===== src/rtl/servo_pkg.sv =====
// Constants and types shared by the servo PWM generator and decoder:
// direction codes, nominal pulse widths, tolerances and FSM state encoding.
package servo_pkg;

  typedef enum logic [2:0] {
    STRAIGHT    = 3'b000,
    LEFT_SMALL  = 3'b001,
    LEFT_BIG    = 3'b011,
    RIGHT_SMALL = 3'b101,
    RIGHT_BIG   = 3'b111
  } dir_t;

  localparam int unsigned NOM_LEFT_BIG    = 1000;
  localparam int unsigned NOM_LEFT_SMALL  = 1250;
  localparam int unsigned NOM_STRAIGHT    = 1500;
  localparam int unsigned NOM_RIGHT_SMALL = 1750;
  localparam int unsigned NOM_RIGHT_BIG   = 2000;
  localparam int unsigned TOL_US          = 100;
  localparam int unsigned WMAX_US         = 2500;
  localparam int unsigned TIMEOUT_US      = 15000;
  localparam int unsigned PERIOD_US       = 5000;

  typedef enum logic [1:0] {
    ARM       = 2'd0,
    WAIT_RISE = 2'd1,
    HIGH      = 2'd2
  } dec_state_t;

endpackage


===== src/rtl/pwm_sync_edge.sv =====
// Two-flop synchronizer for the servo line plus rise/fall detection.
// ready gates the edge strobes until the chain holds genuinely sampled data.
module pwm_sync_edge (
  input  logic clkus,
  input  logic rst,
  input  logic pwm_in,
  output logic level,
  output logic rise,
  output logic fall,
  output logic ready
);

  logic [2:0] sync_reg;
  logic [2:0] fill_reg;

  always_ff @(posedge clkus) begin
    if (rst) begin
      sync_reg <= 3'b000;
      fill_reg <= 3'b000;
    end else begin
      sync_reg <= {sync_reg[1:0], pwm_in};
      fill_reg <= {fill_reg[1:0], 1'b1};
    end
  end

  // sync_reg[1] is s2 (synchronized level), sync_reg[2] is s3 (previous s2)
  assign level = sync_reg[1];
  assign ready = fill_reg[2];
  assign rise  = ready & sync_reg[1] & ~sync_reg[2];
  assign fall  = ready & ~sync_reg[1] & sync_reg[2];

endmodule


===== src/rtl/servo_pwm_decoder.sv =====
// Measures servo PWM high time in microseconds and decodes it back to the
// front-wheel direction code, with overlength, bad-code and loss supervision.
module servo_pwm_decoder
  import servo_pkg::*;
#(
  parameter int unsigned W_LEFT_BIG    = NOM_LEFT_BIG,
  parameter int unsigned W_LEFT_SMALL  = NOM_LEFT_SMALL,
  parameter int unsigned W_STRAIGHT    = NOM_STRAIGHT,
  parameter int unsigned W_RIGHT_SMALL = NOM_RIGHT_SMALL,
  parameter int unsigned W_RIGHT_BIG   = NOM_RIGHT_BIG,
  parameter int unsigned TOL           = TOL_US,
  parameter int unsigned W_MAX         = WMAX_US,
  parameter int unsigned TIMEOUT       = TIMEOUT_US
) (
  input  logic        clkus,
  input  logic        rst,
  input  logic        pwm_in,
  output logic [2:0]  direction,
  output logic [15:0] width,
  output logic        valid,
  output logic        err_code,
  output logic        err_width,
  output logic        lost
);

  localparam int unsigned NOMS [5] = '{W_LEFT_BIG, W_LEFT_SMALL, W_STRAIGHT,
                                       W_RIGHT_SMALL, W_RIGHT_BIG};
  localparam dir_t CODES [5] = '{LEFT_BIG, LEFT_SMALL, STRAIGHT,
                                 RIGHT_SMALL, RIGHT_BIG};

  logic s2, rise, fall, ready;
  dec_state_t state_reg, state_next;
  logic [15:0] hcnt_reg, pcnt_reg, width_reg;
  logic [2:0]  dir_reg;
  logic        valid_reg, err_code_reg, err_width_reg, lost_reg, dec_pend_reg;
  logic        hcnt_load, hcnt_inc, capture, overflow, timeout;
  logic [4:0]  hit;
  logic        dec_hit;
  dir_t        dec_code;

  pwm_sync_edge u_sync (
    .clkus  (clkus),
    .rst    (rst),
    .pwm_in (pwm_in),
    .level  (s2),
    .rise   (rise),
    .fall   (fall),
    .ready  (ready)
  );

  always_ff @(posedge clkus) begin
    if (rst) state_reg <= ARM;
    else     state_reg <= state_next;
  end

  always_comb begin
    state_next = state_reg;
    case (state_reg)
      ARM:       if (ready && !s2) state_next = WAIT_RISE;
      WAIT_RISE: if (rise) state_next = HIGH;
      HIGH: begin
        if (fall)                         state_next = WAIT_RISE;
        else if (hcnt_reg == 16'(W_MAX))  state_next = ARM;
      end
      default:   state_next = ARM;
    endcase
  end

  always_comb begin
    hcnt_load = 1'b0;
    hcnt_inc  = 1'b0;
    capture   = 1'b0;
    overflow  = 1'b0;
    case (state_reg)
      WAIT_RISE: hcnt_load = rise;
      HIGH: begin
        capture  = fall;
        hcnt_inc = !fall;
        overflow = !fall && (hcnt_reg == 16'(W_MAX));
      end
      default: ;
    endcase
  end

  // Unsigned window compares; the lower bound clamps at zero for tiny nominals
  for (genvar gi = 0; gi < 5; gi++) begin : g_win
    localparam int unsigned LO = (NOMS[gi] > TOL) ? NOMS[gi] - TOL : 0;
    localparam int unsigned HI = NOMS[gi] + TOL;
    assign hit[gi] = (32'(width_reg) >= LO) && (32'(width_reg) <= HI);
  end

  // Scan from the back so the lowest-index (first listed) window wins
  always_comb begin
    dec_hit  = 1'b0;
    dec_code = STRAIGHT;
    for (int i = 4; i >= 0; i--) begin
      if (hit[i]) begin
        dec_hit  = 1'b1;
        dec_code = CODES[i];
      end
    end
  end

  assign timeout = !rise && (pcnt_reg == 16'(TIMEOUT));

  always_ff @(posedge clkus) begin
    if (rst) begin
      hcnt_reg      <= 16'd0;
      pcnt_reg      <= 16'd0;
      width_reg     <= 16'd0;
      dir_reg       <= STRAIGHT;
      valid_reg     <= 1'b0;
      err_code_reg  <= 1'b0;
      err_width_reg <= 1'b0;
      lost_reg      <= 1'b0;
      dec_pend_reg  <= 1'b0;
    end else begin
      if (hcnt_load)                        hcnt_reg <= 16'd1;
      else if (hcnt_inc && ~&hcnt_reg)      hcnt_reg <= hcnt_reg + 16'd1;
      if (rise)                             pcnt_reg <= 16'd1;
      else if (~&pcnt_reg)                  pcnt_reg <= pcnt_reg + 16'd1;
      if (capture)                          width_reg <= hcnt_reg;
      dec_pend_reg  <= capture;
      valid_reg     <= dec_pend_reg && dec_hit;
      err_code_reg  <= dec_pend_reg && !dec_hit;
      err_width_reg <= overflow;
      if (dec_pend_reg && dec_hit) begin
        dir_reg  <= dec_code;
        lost_reg <= 1'b0;
      end else if (timeout) begin
        dir_reg  <= STRAIGHT;
        lost_reg <= 1'b1;
      end
    end
  end

  assign direction = dir_reg;
  assign width     = width_reg;
  assign valid     = valid_reg;
  assign err_code  = err_code_reg;
  assign err_width = err_width_reg;
  assign lost      = lost_reg;

endmodule


===== config.mk =====
export PLATFORM = ihp-sg13g2
export DESIGN_NAME = servo_pwm_decoder
export DESIGN_NICKNAME = d
export VERILOG_FILES = /design/src/rtl/servo_pkg.sv /design/src/rtl/pwm_sync_edge.sv /design/src/rtl/servo_pwm_decoder.sv
export SDC_FILE = /design/constraint.sdc
export NUM_CORES = 1
export LEC_CHECK = 0
export ABC_AREA = 1
export ABC_CLOCK_PERIOD_IN_PS = 4500
export BUFFER_PORTS_ARGS = -buffer_cell sg13g2_buf_1
export CAP_MARGIN = 10
export CELL_PAD_IN_SITES_DETAIL_PLACEMENT = 1
export CELL_PAD_IN_SITES_GLOBAL_PLACEMENT = 2
export CORE_MARGIN = 25
export CORE_UTILIZATION = 42
export CTS_CLUSTER_SIZE = 6
export DETAILED_ROUTE_END_ITERATION = 10
export MAX_ROUTING_LAYER = Metal4
export PLACE_DENSITY_LB_ADDON = 0.1
export SLEW_MARGIN = 20
export SYNTH_ARGS = -nofsm -noshare
export SYNTH_HDL_FRONTEND = slang
export SYNTH_SLANG_ARGS = --single-unit

===== constraint.sdc =====
create_clock -name clkus -period 4.5 [get_ports clkus]
set_input_delay 1.35 -clock clkus [delete_from_list [all_inputs] [get_ports clkus]]
set_output_delay 1.35 -clock clkus [all_outputs]
set_load 0.01 [all_outputs]

==> run metrics, run 1 <==
status=complete, but fails checks; failing checks=fanout limit; CTS Hold Buffers Added=0; initial antenna violation count=0; Syn Area/Cell=14.5 um^2; DRC=0; CP max-delay cell=buf_1; Hold Path Class=reg -> reg; Worst path max stage delay=0.20 ns; Pre-antenna DRT Iters=4; Fmax=0.474 GHz; number of fill cells in the layout=1021; post-CTS setup buffers=0; largest net degree at the start of global routing=17; # diodes=0; max-fanout violation count=1; sw power=0.174 mW; most used cell, CP=buf_1; TNS Setup=0 ns; CTS max path bufs=2; Die ar.=29400 um^2; post-route ant nets=0; #FFs+latches synth=64; area grow syn2layout=16.8%; Num CTS Buffers=17; WP buf/inv=5; clk sinks=64; Final Hold Fails=0; Wirelength per Cell=22.3 um; Top delay family on crit path=buffers and inverters; clock share of power=34.6%; CP cell instances=buf_1, buf_1, inv_1, buf_1, buf_1, o21ai_1, a21oi_1; DPL Wire Length=9640 um; die height=172 um; crit path time final=2.11 ns; DR vias=2869; Gate power share=1.9%; vias per cell=5.33; Skew-Pair Late Insertion Delay=0.32 ns; Pwr Total=1.22 mW; YS warnings=1; CTS tree=built; num tapcells=0; Post-Route Utilization=51.2%; Setup crit start kind=primary input; GP Congestion=0.606; sequential share of power=63.5%; Setup violations, final=0; Pint=1.05 mW; I/O pin cnt=26; RSZ-0062 raised after global routing=false; Clock Skew=0.00419 ns; Final Cycle Share=46.9%; CTS resizes=0; Peak VDD IR=3.33 mV; xor/xnor share of the synthesized area=3.27%; crit path DAT=2.30 ns; clk slew on worst S/H paths=0.03 ns; Mapped Cells=429; critical path peak fanout=8; gr usage total=8.24%; Compound-Gate Fraction of Synth Area=11.9%; first-pass GRT wire length=20100 um; initial core utilization=43.8%; Slew @ Worst Pin=0.335 ns; Final Max Slew Viols=0; share of cells above drive strength 1=6.51%; switch share=14.3%; Yosys cell types=24; power density cells=168 nW/um^2; Leakage=407 nW; largest family of logic cells by synthesized area=simple AND/OR/NAND/NOR gates; final WL=12000 um; Worst EP required=4.69 ns; GRT Residual Overflow=0; simple-gate share of the synthesized area=28.0%; sequential share of the synthesized area=50.5%; Placeable Area=14200 um^2; Slew HR=86.7%; H-Tree Depth=4; mux cell area share after synthesis=0%; nets@finish=543; Buffers on Ports=25; Die X=172 um; vias in the first global route=3149; Mapped Area=6210 um^2; Core Rows=31; critical path type=in -> reg; 1st-iter DRT viols=176; Max-Cap Viols=0; crit end category=flip-flop; root buf cell=buf_4
## layout by cell type, fill, tap and decap left out
| cell | count |
|---|---|
| buf_1 | 40 |
| nor2_1 | 56 |
| o21ai_1 | 26 |
| xor2_1 | 4 |
| nand2_2 | 4 |
| nand4_1 | 6 |
| dfrbpq_1 | 64 |
| buf_4 | 1 |
| nor2b_1 | 15 |
| xnor2_1 | 10 |
| nor4_1 | 6 |
| nor3_2 | 3 |
| a21oi_2 | 10 |
| and2_1 | 1 |
| nor2_2 | 1 |
| buf_8 | 16 |
| nand2_1 | 71 |
| nor3_1 | 20 |
| a221oi_1 | 1 |
| inv_1 | 53 |
| a21oi_1 | 38 |
| nand3_1 | 19 |
| nand2b_1 | 9 |
| tiehi | 64 |
## path summary, 6_finish.rpt
| check | start | end | slack, ns | depth (start not counted) |
|---|---|---|---|---|
| setup / recovery | rst | width[2] | 2.39 | 7 |
| hold / removal | u_sync.sync_reg[0] | u_sync.sync_reg[1] | 0.26 | 1 |
| setup reg to reg | pcnt_reg[0] | pcnt_reg[14] | 2.53 | 9 |
| hold reg to reg | u_sync.sync_reg[0] | u_sync.sync_reg[1] | 0.26 | 1 |
## power by group through the flow
stage	logic, mW	clock network (mW)	registers, mW
2_1_floorplan	0.0168	0	0.783
3_3_place_gp	0.0210	0	0.783
3_5_place_dp	0.0217	0	0.783
4_1_cts	0.0221	0.434	0.776
5_1_grt	0.0268	0.458	0.775
6_report	0.0230	0.422	0.776
## layer usage
| metal | routed length (um) | GRT usage (%) | vias to the layer above | part of all wire [%] |
|---|---|---|---|---|
| Metal4 | 35 | 0 | 0 | 0.29 |
| Metal3 | 5360 | 9.43 | 6 | 45 |
| Metal5 | 0 | - | - | 0 |
| Metal1 | - | - | 1601 | - |
| Metal2 | 6580 | 14.9 | 1262 | 55 |
## synth_stat cells
cell,n,area share [%]
nand2_1,71,8.3
dfrbpq_1,64,50
nor2_1,56,6.5
inv_1,53,4.6
a21oi_1,38,5.6
o21ai_1,26,3.8
nor3_1,20,2.9
nand3_1,19,2.8
nor2b_1,15,2.2
a21oi_2,10,2.3
xnor2_1,10,2.3
buf_1,9,1.1
nand2b_1,9,1.3
nand4_1,6,1.1
nor4_1,6,1.1
nand2_2,4,0.70
xor2_1,4,0.94
nor3_2,3,0.79
a221oi_1,1,0.23
and2_1,1,0.15
buf_2,1,0.15
buf_8,1,0.38
nor2_2,1,0.18
tiehi,1,0.12
## through the flow
step           setup WS (ns)  instances  hold WS [ns]  cell area [um^2]
2_1_floorplan           2.59        492         0.246              6670
3_3_place_gp            2.15        521         0.249              6860
3_5_place_dp            2.07        521         0.252              6860
4_1_cts                 2.40        538         0.260              7250
5_1_grt                 2.29        538         0.264              7250
6_report                2.39        538         0.259              7250
## final cells by class
type	count	area, um^2	share of cell area (%)
clock buffer	17	392	5.41
inverter	53	288	3.98
tie	64	464	6.41
multi-input combinational	300	2680	37.0
sequential	64	3140	43.2
timing repair buffer	40	290	4.00
## cell families (layout without fill, tap and decap cells)
family,after synthesis,count (layout)
AND/OR/NAND/NOR,211,211
AO/OA/AOI/OAI,75,75
flip-flops,64,64
buffers and inverters,64,110
XOR/XNOR,14,14
other,1,64
Note: power is estimated with default switching activity, not from simulation.
==> run 2, diff against run 1 <==
--- a/config.mk
+++ b/config.mk
@@ -6,13 +6,13 @@
 export NUM_CORES = 1
 export LEC_CHECK = 0
 export ABC_AREA = 1
-export ABC_CLOCK_PERIOD_IN_PS = 4500
+export ABC_CLOCK_PERIOD_IN_PS = 2100
 export BUFFER_PORTS_ARGS = -buffer_cell sg13g2_buf_1
 export CAP_MARGIN = 10
 export CELL_PAD_IN_SITES_DETAIL_PLACEMENT = 1
 export CELL_PAD_IN_SITES_GLOBAL_PLACEMENT = 2
 export CORE_MARGIN = 25
-export CORE_UTILIZATION = 42
+export CORE_UTILIZATION = 39
 export CTS_CLUSTER_SIZE = 6
 export DETAILED_ROUTE_END_ITERATION = 10
 export MAX_ROUTING_LAYER = Metal4
==> constraint.sdc (replaced) <==
create_clock -name clkus -period 2.1 [get_ports clkus]
set_input_delay 0.63 -clock clkus [delete_from_list [all_inputs] [get_ports clkus]]
set_output_delay 0.63 -clock clkus [all_outputs]
set_load 0.01 [all_outputs]
==> run 2 against run 1 <==
The run still ends with fanout limit unresolved. Register-to-register slack got worse by 2.2 ns. Sequential power up 110%. Final area up 0.35%. Power rose by 110%. Combinational power is 110% higher. Final cell count increased by 0.56%. Hold slack improved by 0.0012 ns. Wire length up 0.11%. First-iteration DRC count down 43%. Clock power increased by 120%. Via count grew 0.84%. Die area is 5.4% higher. Critical endpoint is now direction[2].
==> run metrics, run 2 (same netlist as run 1, synthesis figures left out) <==
Pwr Total=2.62 mW (+110%); Final Hold Fails=0 (unchanged); clk sinks=64 (unchanged); Post-Route Utilization=48.0% (-3.1 points); post-route ant nets=0 (unchanged); CTS Hold Buffers Added=0 (unchanged); die height=176 um (+2.7%); crit end category=flip-flop; vias per cell=5.35 (+0.28%); Max-Cap Viols=0 (unchanged); crit path DAT=1.99 ns (-0.31 ns); Hold Path Class=reg -> reg; Buffers on Ports=25 (unchanged); Worst Reg-to-Reg Cells=14 (+5); Metal3 wire len=5570 um (+3.9%); CTS resizes=0 (unchanged); CP cell instances=nor2_2, nand2_1, nor2_1, inv_1, nor2_1, inv_1, nand3_1, nand2_1, nor2b_1, nand3_1, nand2_1, nand2_1, nand2b_1, nor2b_1; DR vias=2893 (+0.84%); crit path time final=1.79 ns; clk slew on worst S/H paths=0.03 ns (about the same); nets@finish=546 (+0.55%); most common cell after layout, fill and taps aside=nand2_1; 1st-iter DRT viols=101 (-43%); power density cells=360 nW/um^2 (+110%); H-Tree Depth=4 (unchanged); Die ar.=31000 um^2 (+5.4%); Die X=176 um (+2.7%); Peak VDD IR=5.93 mV (+78%); Setup violations, final=0 (unchanged); Pre-antenna DRT Iters=4 (unchanged); largest net degree at the start of global routing=17 (unchanged); DPL Wire Length=9440 um (-2.0%); reg2reg start=width[13]; Final Max Slew Viols=0 (unchanged); RR Endpoint=direction[2]; post-CTS setup buffers=0 (unchanged); GRT Residual Overflow=0 (unchanged); # diodes=0 (unchanged); num tapcells=0 (unchanged); Fmax=0.558 GHz; WL Metal4=52 um (+49%); Slew @ Worst Pin=0.303 ns (-0.0319 ns); TNS Setup=0 ns (unchanged); initial core utilization=41.0% (-2.8 points); Min Hold Slack=0.260 ns (+0.00117 ns); failing checks=fanout limit; R2R Setup Slk=0.31 ns (-2.22 ns); status=complete, but fails checks; CTS tree=built; Final Cycle Share=85.3%; hold wc startpoint=u_sync.sync_reg[0]; Setup crit start kind=flip-flop; Clock Skew=0.00806 ns (+0.00387 ns); CTS max path bufs=2 (unchanged); Worst EP required=2.30 ns (-2.39 ns); area grow syn2layout=17.2%; Core Rows=32 (+3.2%); CP Launch Point=width[13]; Metal2 WL=6360 um (-3.3%); RSZ-0062 raised after global routing=false; gr usage total=7.88% (-0.37 points); CP max-delay cell=dfrbpq_1; Leakage=468 nW (+15%); Worst path max stage delay=0.19 ns (about the same); Slew HR=87.9% (+1.3 points); critical path peak fanout=4 (-4); share of cells above drive strength 1=6.84% (+0.33 points); Num CTS Buffers=17 (unchanged); most used cell, CP=nand2_1; max-fanout violation count=1 (unchanged); GP Congestion=0.607 (+0.20%); Skew-Pair Late Insertion Delay=0.33 ns (about the same); DRC=0 (unchanged); final WL=12000 um (+0.11%); Wirelength per Cell=22.2 um (-0.45%); I/O pin cnt=26 (unchanged); most frequent cells in the layout=nand2_1, dfrbpq_1, tiehi, nor2_1, inv_1; root buf cell=buf_4; worst setup margin=0.309 ns (-2.08 ns); dpl ws=0.241 ns (-1.83 ns); first-pass GRT wire length=20300 um (+0.72%); critical path type=reg -> reg; crit path to=direction[2]; vias in the first global route=3218 (+2.2%); Placeable Area=15200 um^2 (+6.9%); initial antenna violation count=0 (unchanged)
[run 2: changes by cell type in the layout (fill, tap and decap cells not counted)]
cell   before  now
buf_2       0    2
buf_1      40   41
[run 2: layout make-up]
| class | count | area, um^2 |
|---|---|---|
| fill | 1095 | 7880 |
| inverter | 53 | 288 |
| tie | 64 | 464 |
| clock buffer | 17 | 392 |
| sequential | 64 | 3140 |
| multi-input combinational | 300 | 2680 |
| timing repair buffer | 43 | 316 |
[run 2: worst min-delay path by stage]
stage / slack (ns) / depth (start not counted) / endpoint
4_1_cts: 0.26 / 1 / u_sync.sync_reg[1]
2_1_floorplan: 0.25 / 1 / u_sync.fill_reg[1]
3_5_place_dp: 0.25 / 1 / u_sync.sync_reg[1]
5_1_grt: 0.27 / 1 / u_sync.sync_reg[1]
6_report: 0.26 / 1 / u_sync.sync_reg[1]
3_3_place_gp: 0.25 / 1 / u_sync.sync_reg[1]
[run 2: power breakdown]
group	total, mW	internal (mW)	switching [mW]
clock	0.911	0.572	0.338
sequential	1.66	1.66	0.00336
combinational	0.0491	0.0115	0.0375
total	2.62	2.24	0.379
[run 2: worst max-delay path: cells and delay by family, from the launching register on]
family | cells | cell delay (ns)
AND/OR/NAND/NOR | 12 | 1.33
buffers and inverters | 2 | 0.16
flip-flops | 1 | 0.19
[run 2: metal layers]
layer / share of wire (%) / track usage [%] / vias to the layer above
Metal3: 46 / 9.26 / 8
Metal2: 53 / 14.0 / 1285
Metal1: - / - / 1600
Metal4: 0.43 / 0 / 0
Metal5: 0 / - / -
[run 2: through the flow]
stage               instances  area (um^2)
finish                    541         7280
detailed placement        523         6880
CTS                       540         7270
global placement          523         6880
floorplan                 492         6670
global route              541         7280
==> run 3, diff against run 2 <==
--- a/config.mk
+++ b/config.mk
@@ -11,10 +11,11 @@
 export CAP_MARGIN = 10
 export CELL_PAD_IN_SITES_DETAIL_PLACEMENT = 1
 export CELL_PAD_IN_SITES_GLOBAL_PLACEMENT = 2
-export CORE_MARGIN = 25
+export CORE_ASPECT_RATIO = 0.9
 export CORE_UTILIZATION = 39
 export CTS_CLUSTER_SIZE = 6
 export DETAILED_ROUTE_END_ITERATION = 10
+export GPL_ROUTABILITY_DRIVEN = 0
 export MAX_ROUTING_LAYER = Metal4
 export PLACE_DENSITY_LB_ADDON = 0.1
 export SLEW_MARGIN = 20
==> run 3 against run 2 <==
The run still ends with fanout limit unresolved. Fmax fell by 2.3%. Utilization decreased by 1.1 points. Clock skew is 0.0030 ns lower. Worst setup slack got worse by 0.042 ns. Sequential share of layout area unchanged. Final area is the same. Power down 0.29%. Sequential cell count did not move. Count of clock-buffer cells in the layout did not move. Critical path depth fell by 5. Largest cell class unchanged. Combinational power shrank 1%.
==> run metrics, run 3 (same netlist as run 1, synthesis figures left out) <==
Slew @ Worst Pin=0.311 ns (+0.00819 ns); Final Cycle Share=87.3% (+2.0 points); max layer used=Metal4; RSZ-0062 raised after global routing=false; Die ar.=26000 um^2 (-16%); crit path DAT=2.03 ns (+0.04 ns); Final Non-Filler Cells=540 (-0.18%); crit path time final=1.83 ns (+0.0423 ns); Final Hold Fails=0 (unchanged); most frequent cells in the layout=nand2_1, dfrbpq_1, tiehi, nor2_1, inv_1; failing checks=fanout limit; Metal3 wire len=5320 um (-4.5%); 1st-iter DRT viols=93 (-7.9%); CTS resizes=0 (unchanged); gr usage total=8.89% (+1.0 points); DP Cell Count=523 (unchanged); Skew-Pair Late Insertion Delay=0.33 ns (about the same); Slew HR=87.6% (-0.33 points); CP max-delay cell=nand4_1; WL Metal4=70 um (+35%); Buffers on Ports=25 (unchanged); Metal2 WL=5900 um (-7.3%); dpl ws=0.258 ns (+0.0172 ns); Leakage=490 nW (+4.7%); worst setup margin=0.267 ns (-0.0423 ns); I/O pin cnt=26 (unchanged); Fmax=0.546 GHz (-2.3%); share of cells above drive strength 1=7.04% (+0.20 points); Peak VDD IR=3.06 mV (-48%); CP cell instances=nand2_2, nor3_2, nand3_1, nor3_2, nand4_1, nor3_2, nand2_2, buf_2, a21oi_1; initial antenna violation count=0 (unchanged); Wirelength per Cell=20.9 um (-5.6%); final WL=11300 um (-5.8%); DPL Wire Length=9090 um (-3.7%); most used cell, CP=nor3_2; critical path peak fanout=8 (+4); Core Rows=31 (-3.1%); Max-Cap Viols=0 (unchanged); die height=155 um (-12%); Worst EP required=2.30 ns (about the same); CTS Hold Buffers Added=0 (unchanged); DRC=0 (unchanged); Num CTS Buffers=17 (unchanged); largest net degree at the start of global routing=17 (unchanged); Final Max Slew Viols=0 (unchanged); Die X=168 um (-4.6%); vias in the first global route=3165 (-1.6%); critical path type=reg -> reg; clk slew on worst S/H paths=0.03 ns (about the same); post-CTS setup buffers=0 (unchanged); clk sinks=64 (unchanged); crit end category=flip-flop; Clock Skew=0.00507 ns (-0.00299 ns); Setup violations, final=0 (unchanged); Pwr Total=2.62 mW (-0.29%); first-pass GRT wire length=19000 um (-6.4%); Placeable Area=15500 um^2 (+2.4%); DR vias=2853 (-1.4%); most common cell after layout, fill and taps aside=nand2_1; nets@finish=545 (-0.18%); Worst path max stage delay=0.27 ns (+0.08 ns); status=complete, but fails checks; vias per cell=5.28 (-1.2%); root buf cell=buf_4; power density cells=359 nW/um^2 (-0.29%); area grow syn2layout=17.2% (unchanged); GRT Residual Overflow=0 (unchanged); num tapcells=0 (unchanged); max-fanout violation count=1 (unchanged); CTS tree=built; post-route ant nets=0 (unchanged); number of fill cells in the layout=1127 (+2.9%); Pre-antenna DRT Iters=4 (unchanged); Hold Path Class=reg -> reg; initial core utilization=40.0% (-0.98 points); # diodes=0 (unchanged); CTS max path bufs=2 (unchanged); TNS Setup=0 ns (unchanged); Setup crit start kind=flip-flop; H-Tree Depth=4 (unchanged)
==> run 3: changes by cell type in the layout (fill, tap and decap cells not counted) <==
cell,previous run,this run
buf_4,1,2
buf_1,41,39
==> run 3: area by class of cell <==
| type | instances | area, um^2 | share of cell area (%) |
|---|---|---|---|
| Timing Repair Buffer | 42 | 316 | 4.34 |
| Sequential cell | 64 | 3140 | 43.1 |
| Inverter | 53 | 288 | 3.97 |
| Tie cell | 64 | 464 | 6.38 |
| Clock buffer | 17 | 392 | 5.39 |
| Multi-Input combinational cell | 300 | 2680 | 36.8 |
==> run 3: worst paths after layout <==
kind,start,endpoint,slack (ns),depth (start not counted)
min reg2reg,u_sync.fill_reg[0],u_sync.fill_reg[1],0.26,1
max reg2reg,pcnt_reg[0],pcnt_reg[13],0.27,9
min,u_sync.fill_reg[0],u_sync.fill_reg[1],0.26,1
max,pcnt_reg[0],pcnt_reg[13],0.27,9
==> run 3: metal layers <==
metal | GRT usage [%] | vias up
Metal1 | - | 1604
Metal2 | 15.5 | 1233
Metal3 | 10.6 | 16
Metal4 | 0 | 0
Metal5 | - | -
==> run 3: critical path, delay by kind of cell (launching register included) <==
family                 cells  cell delay, ns
AOI/OAI and AO/OA          1            0.09
and+or+nand+nor            7            1.24
DFF                        1            0.19
buffers and inverters      1            0.19
==> run 3: report_power, final <==
group | internal (mW) | switching (mW) | total [mW]
sequential | 1.66 | 0.00284 | 1.66
clock | 0.572 | 0.332 | 0.905
combinational | 0.0111 | 0.0373 | 0.0485
==> run 3: metrics by stage <==
step | hold slack, ns | instance area, um^2 | utilization (%)
global placement | 0.248 | 6880 | 44.3
floorplan | 0.246 | 6670 | -
CTS | 0.264 | 7280 | 46.9
detailed placement | 0.252 | 6880 | 44.3
finish | 0.264 | 7280 | 46.9
global route | 0.268 | 7280 | 46.9
